## src/rtl/shift_add_multiply_gen.sv

```systemverilog
// rtl/shift_add_multiply_gen.sv - parametrised sequential shift-and-add multiplier, signed/unsigned
module shift_add_multiply_gen #(
    parameter int WIDTH = 16
) (
    input  logic                 clk,
    input  logic                 rst,
    input  logic                 start,
    input  logic                 signed_mode,
    input  logic [WIDTH-1:0]     multiplier,
    input  logic [WIDTH-1:0]     multiplicand,
    output logic [2*WIDTH-1:0]   product,
    output logic                 ready,
    output logic                 done
);

    localparam int CW = $clog2(WIDTH + 1);
    localparam int PW = 2 * WIDTH;

    typedef enum logic [1:0] {S_IDLE, S_RUN, S_FIN} state_t;

    state_t            state_q, state_d;
    logic [PW-1:0]     acc_q, acc_d;
    logic [PW-1:0]     mcand_q, mcand_d;
    logic [PW-1:0]     product_q, product_d;
    logic [WIDTH-1:0]  mplier_q, mplier_d;
    logic [CW-1:0]     cnt_q, cnt_d;
    logic              neg_q, neg_d;
    logic              done_q, done_d;
    logic [WIDTH-1:0]  mag_a, mag_b;

    // Magnitudes in WIDTH bits; the most negative value maps onto itself as an unsigned 2^(W-1).
    assign mag_a = (signed_mode && multiplier[WIDTH-1])   ? (~multiplier + WIDTH'(1))   : multiplier;
    assign mag_b = (signed_mode && multiplicand[WIDTH-1]) ? (~multiplicand + WIDTH'(1)) : multiplicand;

    always_ff @(posedge clk) begin
        if (rst) begin
            state_q <= S_IDLE;
        end else begin
            state_q <= state_d;
        end
    end

    always_comb begin
        state_d = state_q;
        case (state_q)
            S_IDLE:  if (start) state_d = S_RUN;
            S_RUN:   if (cnt_q == CW'(1)) state_d = S_FIN;
            S_FIN:   state_d = S_IDLE;
            default: state_d = S_IDLE;
        endcase
    end

    always_comb begin
        acc_d     = acc_q;
        mcand_d   = mcand_q;
        mplier_d  = mplier_q;
        cnt_d     = cnt_q;
        neg_d     = neg_q;
        product_d = product_q;
        done_d    = 1'b0;
        case (state_q)
            S_IDLE: begin
                if (start) begin
                    acc_d    = '0;
                    mcand_d  = {{WIDTH{1'b0}}, mag_b};
                    mplier_d = mag_a;
                    neg_d    = signed_mode & (multiplier[WIDTH-1] ^ multiplicand[WIDTH-1]);
                    cnt_d    = CW'(WIDTH);
                end
            end
            S_RUN: begin
                if (mplier_q[0]) acc_d = acc_q + mcand_q;
                mcand_d  = mcand_q << 1;
                mplier_d = mplier_q >> 1;
                cnt_d    = cnt_q - CW'(1);
            end
            S_FIN: begin
                product_d = neg_q ? (~acc_q + PW'(1)) : acc_q;
                done_d    = 1'b1;
            end
            default: ;
        endcase
    end

    always_ff @(posedge clk) begin
        if (rst) begin
            acc_q     <= '0;
            mcand_q   <= '0;
            mplier_q  <= '0;
            cnt_q     <= '0;
            neg_q     <= 1'b0;
            product_q <= '0;
            done_q    <= 1'b0;
        end else begin
            acc_q     <= acc_d;
            mcand_q   <= mcand_d;
            mplier_q  <= mplier_d;
            cnt_q     <= cnt_d;
            neg_q     <= neg_d;
            product_q <= product_d;
            done_q    <= done_d;
        end
    end

    always_comb begin
        ready   = (state_q == S_IDLE);
        done    = done_q;
        product = product_q;
    end

endmodule
```

## config.mk

```make
export PLATFORM = asap7
export DESIGN_NAME = shift_add_multiply_gen
export DESIGN_NICKNAME = d
export VERILOG_FILES = /design/src/rtl/shift_add_multiply_gen.sv
export SDC_FILE = /design/constraint.sdc
export NUM_CORES = 1
export LEC_CHECK = 0
export BUFFER_PORTS_ARGS = -buffer_cell BUFx2_ASAP7_75t_R
export CORE_ASPECT_RATIO = 1.1
export CORE_MARGIN = 0.5
export CORE_UTILIZATION = 60
export CORNER = TC
export CTS_BUF_LIST = BUFx16f_ASAP7_75t_R
export CTS_CLUSTER_DIAMETER = 5
export DETAILED_ROUTE_END_ITERATION = 12
export PLACE_DENSITY = 0.8
export SYNTH_ARGS = -nofsm -noshare
export SYNTH_HDL_FRONTEND = slang
export SYNTH_SLANG_ARGS = --single-unit
```

## constraint.sdc

```tcl
# times in ps, capacitances in fF
create_clock -name clk -period 558 [get_ports clk]
set_clock_uncertainty 10 [all_clocks]
set_input_delay 83.7 -clock clk [delete_from_list [all_inputs] [get_ports clk]]
set_output_delay 83.7 -clock clk [all_outputs]
set_load 3 [all_outputs]
```

==> results.txt, run 1 <==
Worst hold path type: reg -> reg
Vias in the first global route: 7850
Detailed router's first-iteration violation count: 204
CTS sink cnt: 121
Worst path slowest cell: DFFHQNx1
Sequential share of power: 34.4%
Routed Antenna Nets: 0
Routed vias: 8576
Die area: 245 um^2
RePlAce Congestion: 0.569
CTS Buf Count: 17
First-pass GRT wire length: 3.56 mm
Top-count cell post-synth: DFFHQNx1
Post-Layout Cell Count: 1120
Arr. time, crit path: 497 ps
Worst-path cell chain: AND5x2, AND5x2, AND4x2, AND5x1, AND4x2, AND3x4, AO21x2, XNOR2x1, OA211x2
Hold Vio Cnt, Final: 0
Syn nets: 1036
Clock Power Share: 39.0%
Dominant cells by area after synthesis: DFFHQNx1 (27%), XNOR2x2 (8.5%), XOR2x2 (6.2%)
Max Clk Rate: 2.15 GHz
Status: finished, final reports clean
Least-Margin Pin Slew: 187 ps
Final WL: 2.15 mm
Crit path max fanout: 9
Antenna diodes: 0
I/O Buffers: 69
Synth Flop Type: DFFHQNx1
CP top delay family: simple AND/OR/NAND/NOR gates
WL/cell: 1.92 um
Cell taking the most area after synthesis: DFFHQNx1
Net Sw Frac: 29.6%
Die width: 15.0 um
Share of the synthesized area in the top cell type: 27.4%
Max Root-Sink Buffers: 2
Post_cts resized: 0
WS Path Type: reg -> reg
Largest net degree at the start of global routing: 44
Final cycle utilization of the critical path: 83.5%
NetSw: 285 uW
Comb power frac: 26.6%
Wl on M2: 946 um
Worst VDD drop: 3.73 mV
Setup TNS: 0 ps
CP Buf/Inv Count: 0
WL M4: 140 um
Core footprint: 210 um^2
Leakage: 136 nW
Share of cells above drive strength 1: 46.9%
Rows: 56
RSZ-0062 raised after global routing: no
Crit end category: flop
Layout area overhead: 6.48%
Clock slew seen by the registers of the worst setup and hold paths: 11 ps
Drt first pass iters: 4
Post-synthesis sequential area ratio: 27.4%
Synth cell types: 45
# DRC: 0
Slowest stage delay, CP: 87 ps
Internal Pwr Total: 679 uW
Synth Warn #: 1
Post-CTS setup buffer count: 0
M3 routed WL: 1.03 mm
Critical Path RT: 590 ps
Global route overflow: 0
Final min period: 466 ps
CTS tree: done
Max-cap viol count: 0
Final HPWL DP: 1.61 mm
Ys async rst share: 0%
Clock latency on the worst-skew pair: 60 ps
Final #Nets: 1032
Setup violations, final: 0
Global-route usage over all layers: 10.8%
Avg Inst Size Synth: 0.129 um^2
Gate Count Post-Synth: 999
Fin. max-slew vios: 0
Root buf cell: BUFx16f
Htree depth: 4
Power per standard cell area: 7040 mW/mm^2
Commonest cells post-synth: DFFHQNx1 (121), BUFx2 (85), AO21x1 (79)
Mapped cell area: 129 um^2
Io pins: 70
DP Cell Count: 1088
Hold buffers post-CTS: 0
Crit path launch type: flop
Die Span Y: 16.4 um
Initial core utilization: 61.3%
Vias per cell: 7.66
Yosys reg bits: 121
Worst slew margin: 41.5%
worst paths after layout:
check	start	to	slack (ps)	cells past startpoint
worst min register to register	mplier_q[15]	mplier_q[15]	41	1
worst min-delay path	mplier_q[15]	mplier_q[15]	41	1
worst max register to register	acc_q[4]	product[31]	92	9
worst max-delay path	acc_q[4]	product[31]	92	9
through the flow:
| stage | setup slack [ps] | total power [mW] | hold WS, ps | utilization [%] | cell area [um^2] |
|---|---|---|---|---|---|
| floorplan | 130 | 0.579 | 39.4 | - | 129 |
| global placement | 97.0 | 0.589 | 41.6 | 61.9 | 130 |
| detailed placement | 93.3 | 0.592 | 42.0 | 61.9 | 130 |
| CTS | 91.8 | 0.965 | 42.1 | 65.3 | 137 |
| global route | 84.9 | 0.987 | 43.2 | 65.3 | 137 |
| finish | 92.1 | 0.964 | 41.1 | 65.3 | 137 |
cell type report:
| type | instances | area, um^2 |
|---|---|---|
| Inverter | 72 | 3.15 |
| Timing Repair Buffer | 79 | 5.90 |
| Sequential cell | 121 | 35.3 |
| Multi-Input combinational cell | 704 | 82.2 |
| Fill cell | 1096 | 72.8 |
| Clock inverter | 12 | 0.802 |
| Tap cell | 112 | 3.27 |
| Clock buffer | 20 | 6.42 |
routing by layer:
layer	track usage [%]	share of wire, %
M7	0	0
M6	0	0
M5	2.47	1.4
M4	2.32	6.5
M3	21.5	48
M2	26.5	44
registers in the layout (all words and copies together) (netlist names):
name,cells
state_q,2
acc_q,32
mcand_q,32
cnt_q,5
done,1
neg_q,1
product,32
mplier_q,16
power by group through the flow:
stage	combinational [mW]	clock (mW)	sequential (mW)
final	0.256	0.376	0.332
after CTS	0.255	0.379	0.331
after global placement	0.253	0	0.337
after global routing	0.265	0.389	0.333
after detailed placement	0.255	0	0.337
after floorplan	0.273	0	0.306
placed cells by master (no fill, tap or decap), drive strengths merged, types with 25 or more instances in the layout:
master and count:
XOR2 50, INV 84, OA211 46, DFFHQN 121, OAI21 34, BUF 99, AO21 80, AND2 43
XNOR2 69, NOR2 47, AND3 41, NAND2 34, OA222 25, MAJ 31, OA21 61
kinds of logic (layout without fill, tap and decap cells):
group | count (synthesis) | in the layout | synth area share, %
and+or+nand+nor | 246 | 246 | 17.9
buffers and inverters | 174 | 183 | 8.70
xor gates and xnor gates | 119 | 119 | 14.8
DFF | 121 | 121 | 27.4
AOI/OAI and AO/OA | 307 | 307 | 27.8
adders and majority gates | 32 | 32 | 3.32
No activity file was read; power rests on OpenSTA's default activity.
==> inputs of run 2 (changes only) <==
CORE_UTILIZATION = 56   (was 60)
PLACE_DENSITY = 0.79   (was 0.8)
clock period = 390 ps   (was 558 ps; I/O delays follow)
==> results.txt, run 2 (same netlist as run 1, synthesis figures left out) <==
WS Path Type: reg -> reg
Arr. time, crit path: 438 ps (-59 ps)
Max-cap viol count: 0 (unchanged)
Io pins: 70 (unchanged)
Share of cells above drive strength 1: 52.7% (+5.8 points)
Crit path launch type: flop
Vias in the first global route: 8698 (+11%)
Critical register-to-register path endpoint: product[24]
HP Start: rst
Largest net degree at the start of global routing: 36 (-18%)
WL/cell: 1.97 um (+2.7%)
I/O Buffers: 69 (unchanged)
Setup TNS: -34.8 ps (-34.8 ps)
Core footprint: 225 um^2 (+7.2%)
Antenna diodes: 0 (unchanged)
Clock latency on the worst-skew pair: 59 ps (about the same)
Vias per cell: 7.46 (-2.5%)
Root buf cell: BUFx16f
Htree depth: 4 (unchanged)
Comb power frac: 33.9% (+7.3 points)
# DRC: 0 (unchanged)
Internal Pwr Total: 1.02 mW (+51%)
Crit end category: flop
Final HPWL DP: 1.86 mm (+15%)
Final WL: 2.45 mm (+14%)
Sequential share of power: 30.6% (-3.8 points)
Final cycle utilization of the critical path: 102% (+19 points)
Violated checks: negative setup slack
Max Root-Sink Buffers: 2 (unchanged)
Layout area overhead: 14.9%
Worst hold path type: in -> reg
Worst-path cell chain: AND5x2, AND5x2, AND4x2, AND5x1, AND4x2, BUFx6f, AO21x1, XNOR2x2, OA211x2
CTS Buf Count: 17 (unchanged)
Net Sw Frac: 29.5% (-0.099 points)
Final #Nets: 1153 (+12%)
NetSw: 428 uW (+50%)
CTS sink cnt: 121 (unchanged)
Detailed router's first-iteration violation count: 258 (+26%)
Hold path depth: 3 (+2)
Slowest stage delay, CP: 68 ps (-19 ps)
Power per standard cell area: 9830 mW/mm^2 (+40%)
Critical Path RT: 430 ps (-160 ps)
Least-Margin Pin Slew: 147 ps (-40.4 ps)
Clock Power Share: 35.4% (-3.6 points)
Crit path max fanout: 7 (-2)
Final min period: 399 ps (-67.3 ps)
Max Clk Rate: 2.51 GHz (+17%)
Worst path slowest cell: DFFHQNx1
Reg2reg start: acc_q[0]
CTS tree: done
Die width: 15.5 um (+3.3%)
Setup ws final: -8.59 ps (-101 ps)
Global-route usage over all layers: 11.6% (+0.77 points)
Routed vias: 9284 (+8.3%)
RePlAce Congestion: 0.555 (-2.5%)
Most frequent cells in the layout: BUFx3 (126), DFFHQNx1 (121), AO21x1 (78)
Worst r2r path cells: 9 (unchanged)
Worst VDD drop: 4.81 mV (+29%)
Worst Hold End: product[30]
Drt first pass iters: 4 (unchanged)
Commonest non-fill, non-tap cell in the layout: BUFx3
Fin. max-slew vios: 0 (unchanged)
Initial core utilization: 57.2% (-4.1 points)
Reg2reg setup slack: -9 ps (-101 ps)
First-pass GRT wire length: 3.97 mm (+12%)
Hold Vio Cnt, Final: 0 (unchanged)
PnR Total Power: 1.45 mW (+51%)
Leakage: 157 nW (+16%)
RSZ-0062 raised after global routing: yes
Die Span Y: 16.9 um (+3.3%)
Rows: 58 (+3.6%)
Routed Antenna Nets: 0 (unchanged)
Worst slew margin: 54.1% (+13 points)
Status: finished, violations left
Die area: 261 um^2 (+6.7%)
Global route overflow: 0 (unchanged)
Clock slew seen by the registers of the worst setup and hold paths: 11 ps (about the same)
Setup violations, final: 7 (+7)
run 2: cell types whose count changed in the layout (fill, tap and decap cells not counted), sizes merged:
cell / previous run / this run
BUF: 99 / 219
run 2: what timing repair did:
item | in CTS | in global routing
setup buffers | 9 | 6
resized for setup | 1 | 2
endpoints found under the setup margin | 13 | 21
pin swaps | 16 | 19
hold buffers | 0 | 0
run 2: how the worst max path moves through the flow:
| stage | end | start | slack [ps] | cells after the start |
|---|---|---|---|---|
| after detailed placement | acc_q[24] | acc_q[1] | -20 | 11 |
| after floorplan | product[31] | acc_q[3] | -22 | 10 |
| after global placement | acc_q[24] | acc_q[1] | -14 | 11 |
| final | product[24] | acc_q[0] | -9 | 9 |
| after global routing | acc_q[24] | acc_q[0] | -17 | 11 |
| after CTS | acc_q[24] | acc_q[0] | -12 | 11 |
run 2: critical path: cells and delay by family, from the launching register on:
family | cells | cell delay (ps)
AOI/OAI and AO/OA | 2 | 51
xor gates and xnor gates | 1 | 35
buffers and inverters | 1 | 22
DFF | 1 | 68
and+or+nand+nor | 5 | 201
run 2: final cells by class:
| cell class | instances | area, um^2 |
|---|---|---|
| multi-input combinational | 704 | 82.4 |
| fill | 1127 | 77.2 |
| timing repair buffer | 200 | 16.8 |
| tap | 116 | 3.38 |
| clock inverter | 12 | 0.685 |
| sequential | 121 | 35.3 |
| clock buffer | 19 | 6.09 |
| inverter | 72 | 3.16 |
run 2: routing by layer:
layer	share of wire, %	wire, um	global-route usage, %
M7	0	0	0
M6	0	0	0
M5	1.6	38	2.48
M4	9.8	240	2.92
M3	50	1220	24.2
M2	39	946	26.7
run 2: through the flow:
step / area, um^2 / instances / setup WS, ps / hold WS [ps] / utilization (%)
floorplan: 129 / 999 / -21.6 / 39.4 / -
global placement: 139 / 1198 / -14.2 / 41.7 / 62.0
detailed placement: 139 / 1198 / -20.3 / 41.3 / 62.0
CTS: 147 / 1238 / -12.0 / 26.9 / 65.4
global route: 148 / 1244 / -17.2 / 28.7 / 65.7
finish: 148 / 1244 / -8.59 / 30.3 / 65.7
run 2: power groups by stage:
stage	Combinational (mW)	Sequential, mW	Clock (mW)
floorplan	0.385	0.438	0
global placement	0.469	0.453	0
detailed placement	0.475	0.454	0
CTS	0.480	0.445	0.517
global route	0.512	0.446	0.530
finish	0.493	0.445	0.515
==> inputs of run 3 (changes only) <==
ABC_AREA = 1   (was not set)
PLACE_DENSITY = 0.78   (was 0.79)
REMOVE_ABC_BUFFERS = 1   (was not set)
==> results.txt, run 3 <==
NetSw: 302 uW (-29%)
Root buf cell: BUFx16f
# DRC: 0 (unchanged)
Mapped cell area: 137 um^2 (+6.7%)
Share of the synthesized area in the top cell type: 25.7% (-1.7 points)
Die Span Y: 17.4 um (+3.1%)
Ys async rst share: 0% (unchanged)
Hold buffers post-CTS: 0 (unchanged)
CP Buf/Inv Count: 2 (+1)
Dominant cells by area after synthesis: DFFHQNx1 (26%), OAI21x1 (8.4%), AOI21x1 (8.2%)
CP top delay family: simple AND/OR/NAND/NOR gates
Drt first pass iters: 4 (unchanged)
Global route overflow: 0 (unchanged)
Leakage: 149 nW (-5.0%)
WS Path Type: reg -> reg
CTS tree: done
Power per standard cell area: 7550 mW/mm^2 (-23%)
Yosys reg bits: 121 (unchanged)
Top-count cell post-synth: INVx1
Die width: 15.9 um (+3.1%)
Final WL: 2.51 mm (+2.8%)
Worst slew margin: 37.4% (-17 points)
Clock slew seen by the registers of the worst setup and hold paths: 12 ps (about the same)
Post-DP Area: 144 um^2 (+3.3%)
Clock latency on the worst-skew pair: 63 ps (+4 ps)
Max Root-Sink Buffers: 2 (unchanged)
Vias per cell: 6.94 (-7.0%)
Post-CTS setup buffer count: 0 (-9)
Clock Power Share: 49.0% (+14 points)
Non-Filler Cell Area, Final: 151 um^2 (+2.5%)
Detailed router's first-iteration violation count: 144 (-44%)
Final min period: 358 ps (-40.5 ps)
Crit path max fanout: 4 (-3)
PnR Total Power: 1.14 mW (-21%)
Avg Inst Size Synth: 0.114 um^2 (-11%)
Worst VDD drop: 4.81 mV (+0.12%)
Sequential share of power: 35.3% (+4.7 points)
Post-Layout Cell Count: 1396 (+12%)
Post_cts resized: 0 (-1)
Max Clk Rate: 2.79 GHz (+11%)
Cell taking the most area after synthesis: DFFHQNx1
Setup ws final: 31.9 ps (+40.5 ps)
Largest net degree at the start of global routing: 50 (+39%)
Arr. time, crit path: 393 ps (-46 ps)
Initial core utilization: 57.1% (-0.13 points)
Most frequent cells in the layout: INVx1 (183), DFFHQNx1 (121), NAND2x1 (114)
Post-synthesis sequential area ratio: 25.7% (-1.7 points)
Placement Setup Slack: 35.3 ps (+55.6 ps)
Antenna diodes: 0 (unchanged)
Die area: 278 um^2 (+6.3%)
Rows: 60 (+3.4%)
Core footprint: 241 um^2 (+6.9%)
CTS sink cnt: 121 (unchanged)
Reg2reg start: acc_q[0]
Vias in the first global route: 8990 (+3.4%)
Routed vias: 9688 (+4.4%)
Worst-path cell chain: INVx2, NAND2x1, INVx1, FAx1, OR2x2, NOR2x1, OAI21x1, NOR2x2, OAI21x1, NAND2x1, AND2x2, OAI21x1
Net Sw Frac: 26.4% (-3.1 points)
Io pins: 70 (unchanged)
Max-cap viol count: 0 (unchanged)
Routed Antenna Nets: 0 (unchanged)
Hold Vio Cnt, Final: 0 (unchanged)
Synth cell types: 38 (-16%)
Worst hold path type: in -> reg
Internal Pwr Total: 842 uW (-18%)
Setup violations, final: 0 (-7)
I/O Buffers: 69 (unchanged)
Fin. max-slew vios: 0 (unchanged)
DP Cell Count: 1364 (+14%)
Most used cell, CP: OAI21x1
CTS Buf Count: 17 (unchanged)
Htree depth: 4 (unchanged)
WL/cell: 1.80 um (-8.4%)
Share of cells above drive strength 1: 29.5% (-23 points)
Beginning of the critical path: acc_q[0]
Gate Count Post-Synth: 1200 (+20%)
Final cycle utilization of the critical path: 91.8% (-10 points)
Status: finished, final reports clean
Crit end category: flop
Global-route usage over all layers: 11.5% (-0.13 points)
Final HPWL DP: 2.00 mm (+7.8%)
Slowest stage delay, CP: 68 ps (about the same)
First-pass GRT wire length: 4.13 mm (+4.1%)
Final #Nets: 1300 (+13%)
Critical Path RT: 425 ps (-5 ps)
Least-Margin Pin Slew: 200 ps (+53.4 ps)
HP Start: multiplicand[15]
Commonest non-fill, non-tap cell in the layout: INVx1
RSZ-0062 raised after global routing: no
Commonest cells post-synth: INVx1 (182), DFFHQNx1 (121), NAND2x1 (114)
Comb power frac: 15.7% (-18 points)
Crit path launch type: flop
Synth Warn #: 1 (unchanged)
Synth Flop Type: DFFHQNx1
Worst path slowest cell: DFFHQNx1
Layout area overhead: 10.3%
RePlAce Congestion: 0.558 (+0.63%)
## run 3: routing by layer
metal	wire, um	track usage [%]	share of wire [%]
M5	40	2.29	1.6
M2	1010	27.6	40
M4	185	2.17	7.4
M6	0	0	0
M3	1280	23.7	51
M7	0	0	0
## run 3: cells by family (layout without fill, tap and decap cells)
family                   count (synthesis)  after routing  share of synthesized area, %
AO/OA/AOI/OAI                          398            398                          31.1
flip-flops                             121            121                          25.7
AND/OR/NAND/NOR                        353            353                          24.4
adder cells (fa/ha/maj)                  4              4                         0.435
buffers and inverters                  250            326                          9.63
XOR/XNOR                                74             74                          8.73
## run 3: final timing paths
path                                     to  slack, ps  cells after the start
worst min register to register  product[26]         56                      2
worst min-delay path            mcand_q[15]         11                      3
worst max-delay path              acc_q[30]         32                     12
worst max register to register    acc_q[30]         32                     12
## run 3: worst min-delay path: cells and delay by family
| kind | cells | cell delay, ps |
|---|---|---|
| buf+inv | 1 | 18 |
| compound gates | 2 | 18 |
## run 3: layout make-up
| class | instances | area, um^2 |
|---|---|---|
| multi-input cells | 829 | 88.8 |
| well taps | 120 | 3.50 |
| fillers | 1289 | 89.1 |
| inverters | 203 | 9.26 |
| clock inverters | 11 | 0.714 |
| flip-flops and latches | 121 | 35.3 |
| clock buffers | 21 | 6.74 |
| repair buffers | 91 | 7.19 |
## run 3: through the flow
step / hold WS, ps / util (%) / TNS [ps]
final: 10.5 / 63.0 / 0
after global routing: 10.7 / 63.0 / 0
after CTS: 11.8 / 63.0 / 0
after detailed placement: 56.1 / 59.9 / 0
after global placement: 56.1 / 59.9 / 0
after floorplan: 43.2 / - / -2397
## run 3: power by group through the flow
stage / Sequential, mW / Clock [mW] / Combinational (mW)
2_1_floorplan: 0.412 / 0 / 0.145
3_3_place_gp: 0.412 / 0 / 0.178
3_5_place_dp: 0.412 / 0 / 0.180
4_1_cts: 0.404 / 0.564 / 0.180
5_1_grt: 0.404 / 0.577 / 0.188
6_report: 0.404 / 0.561 / 0.180
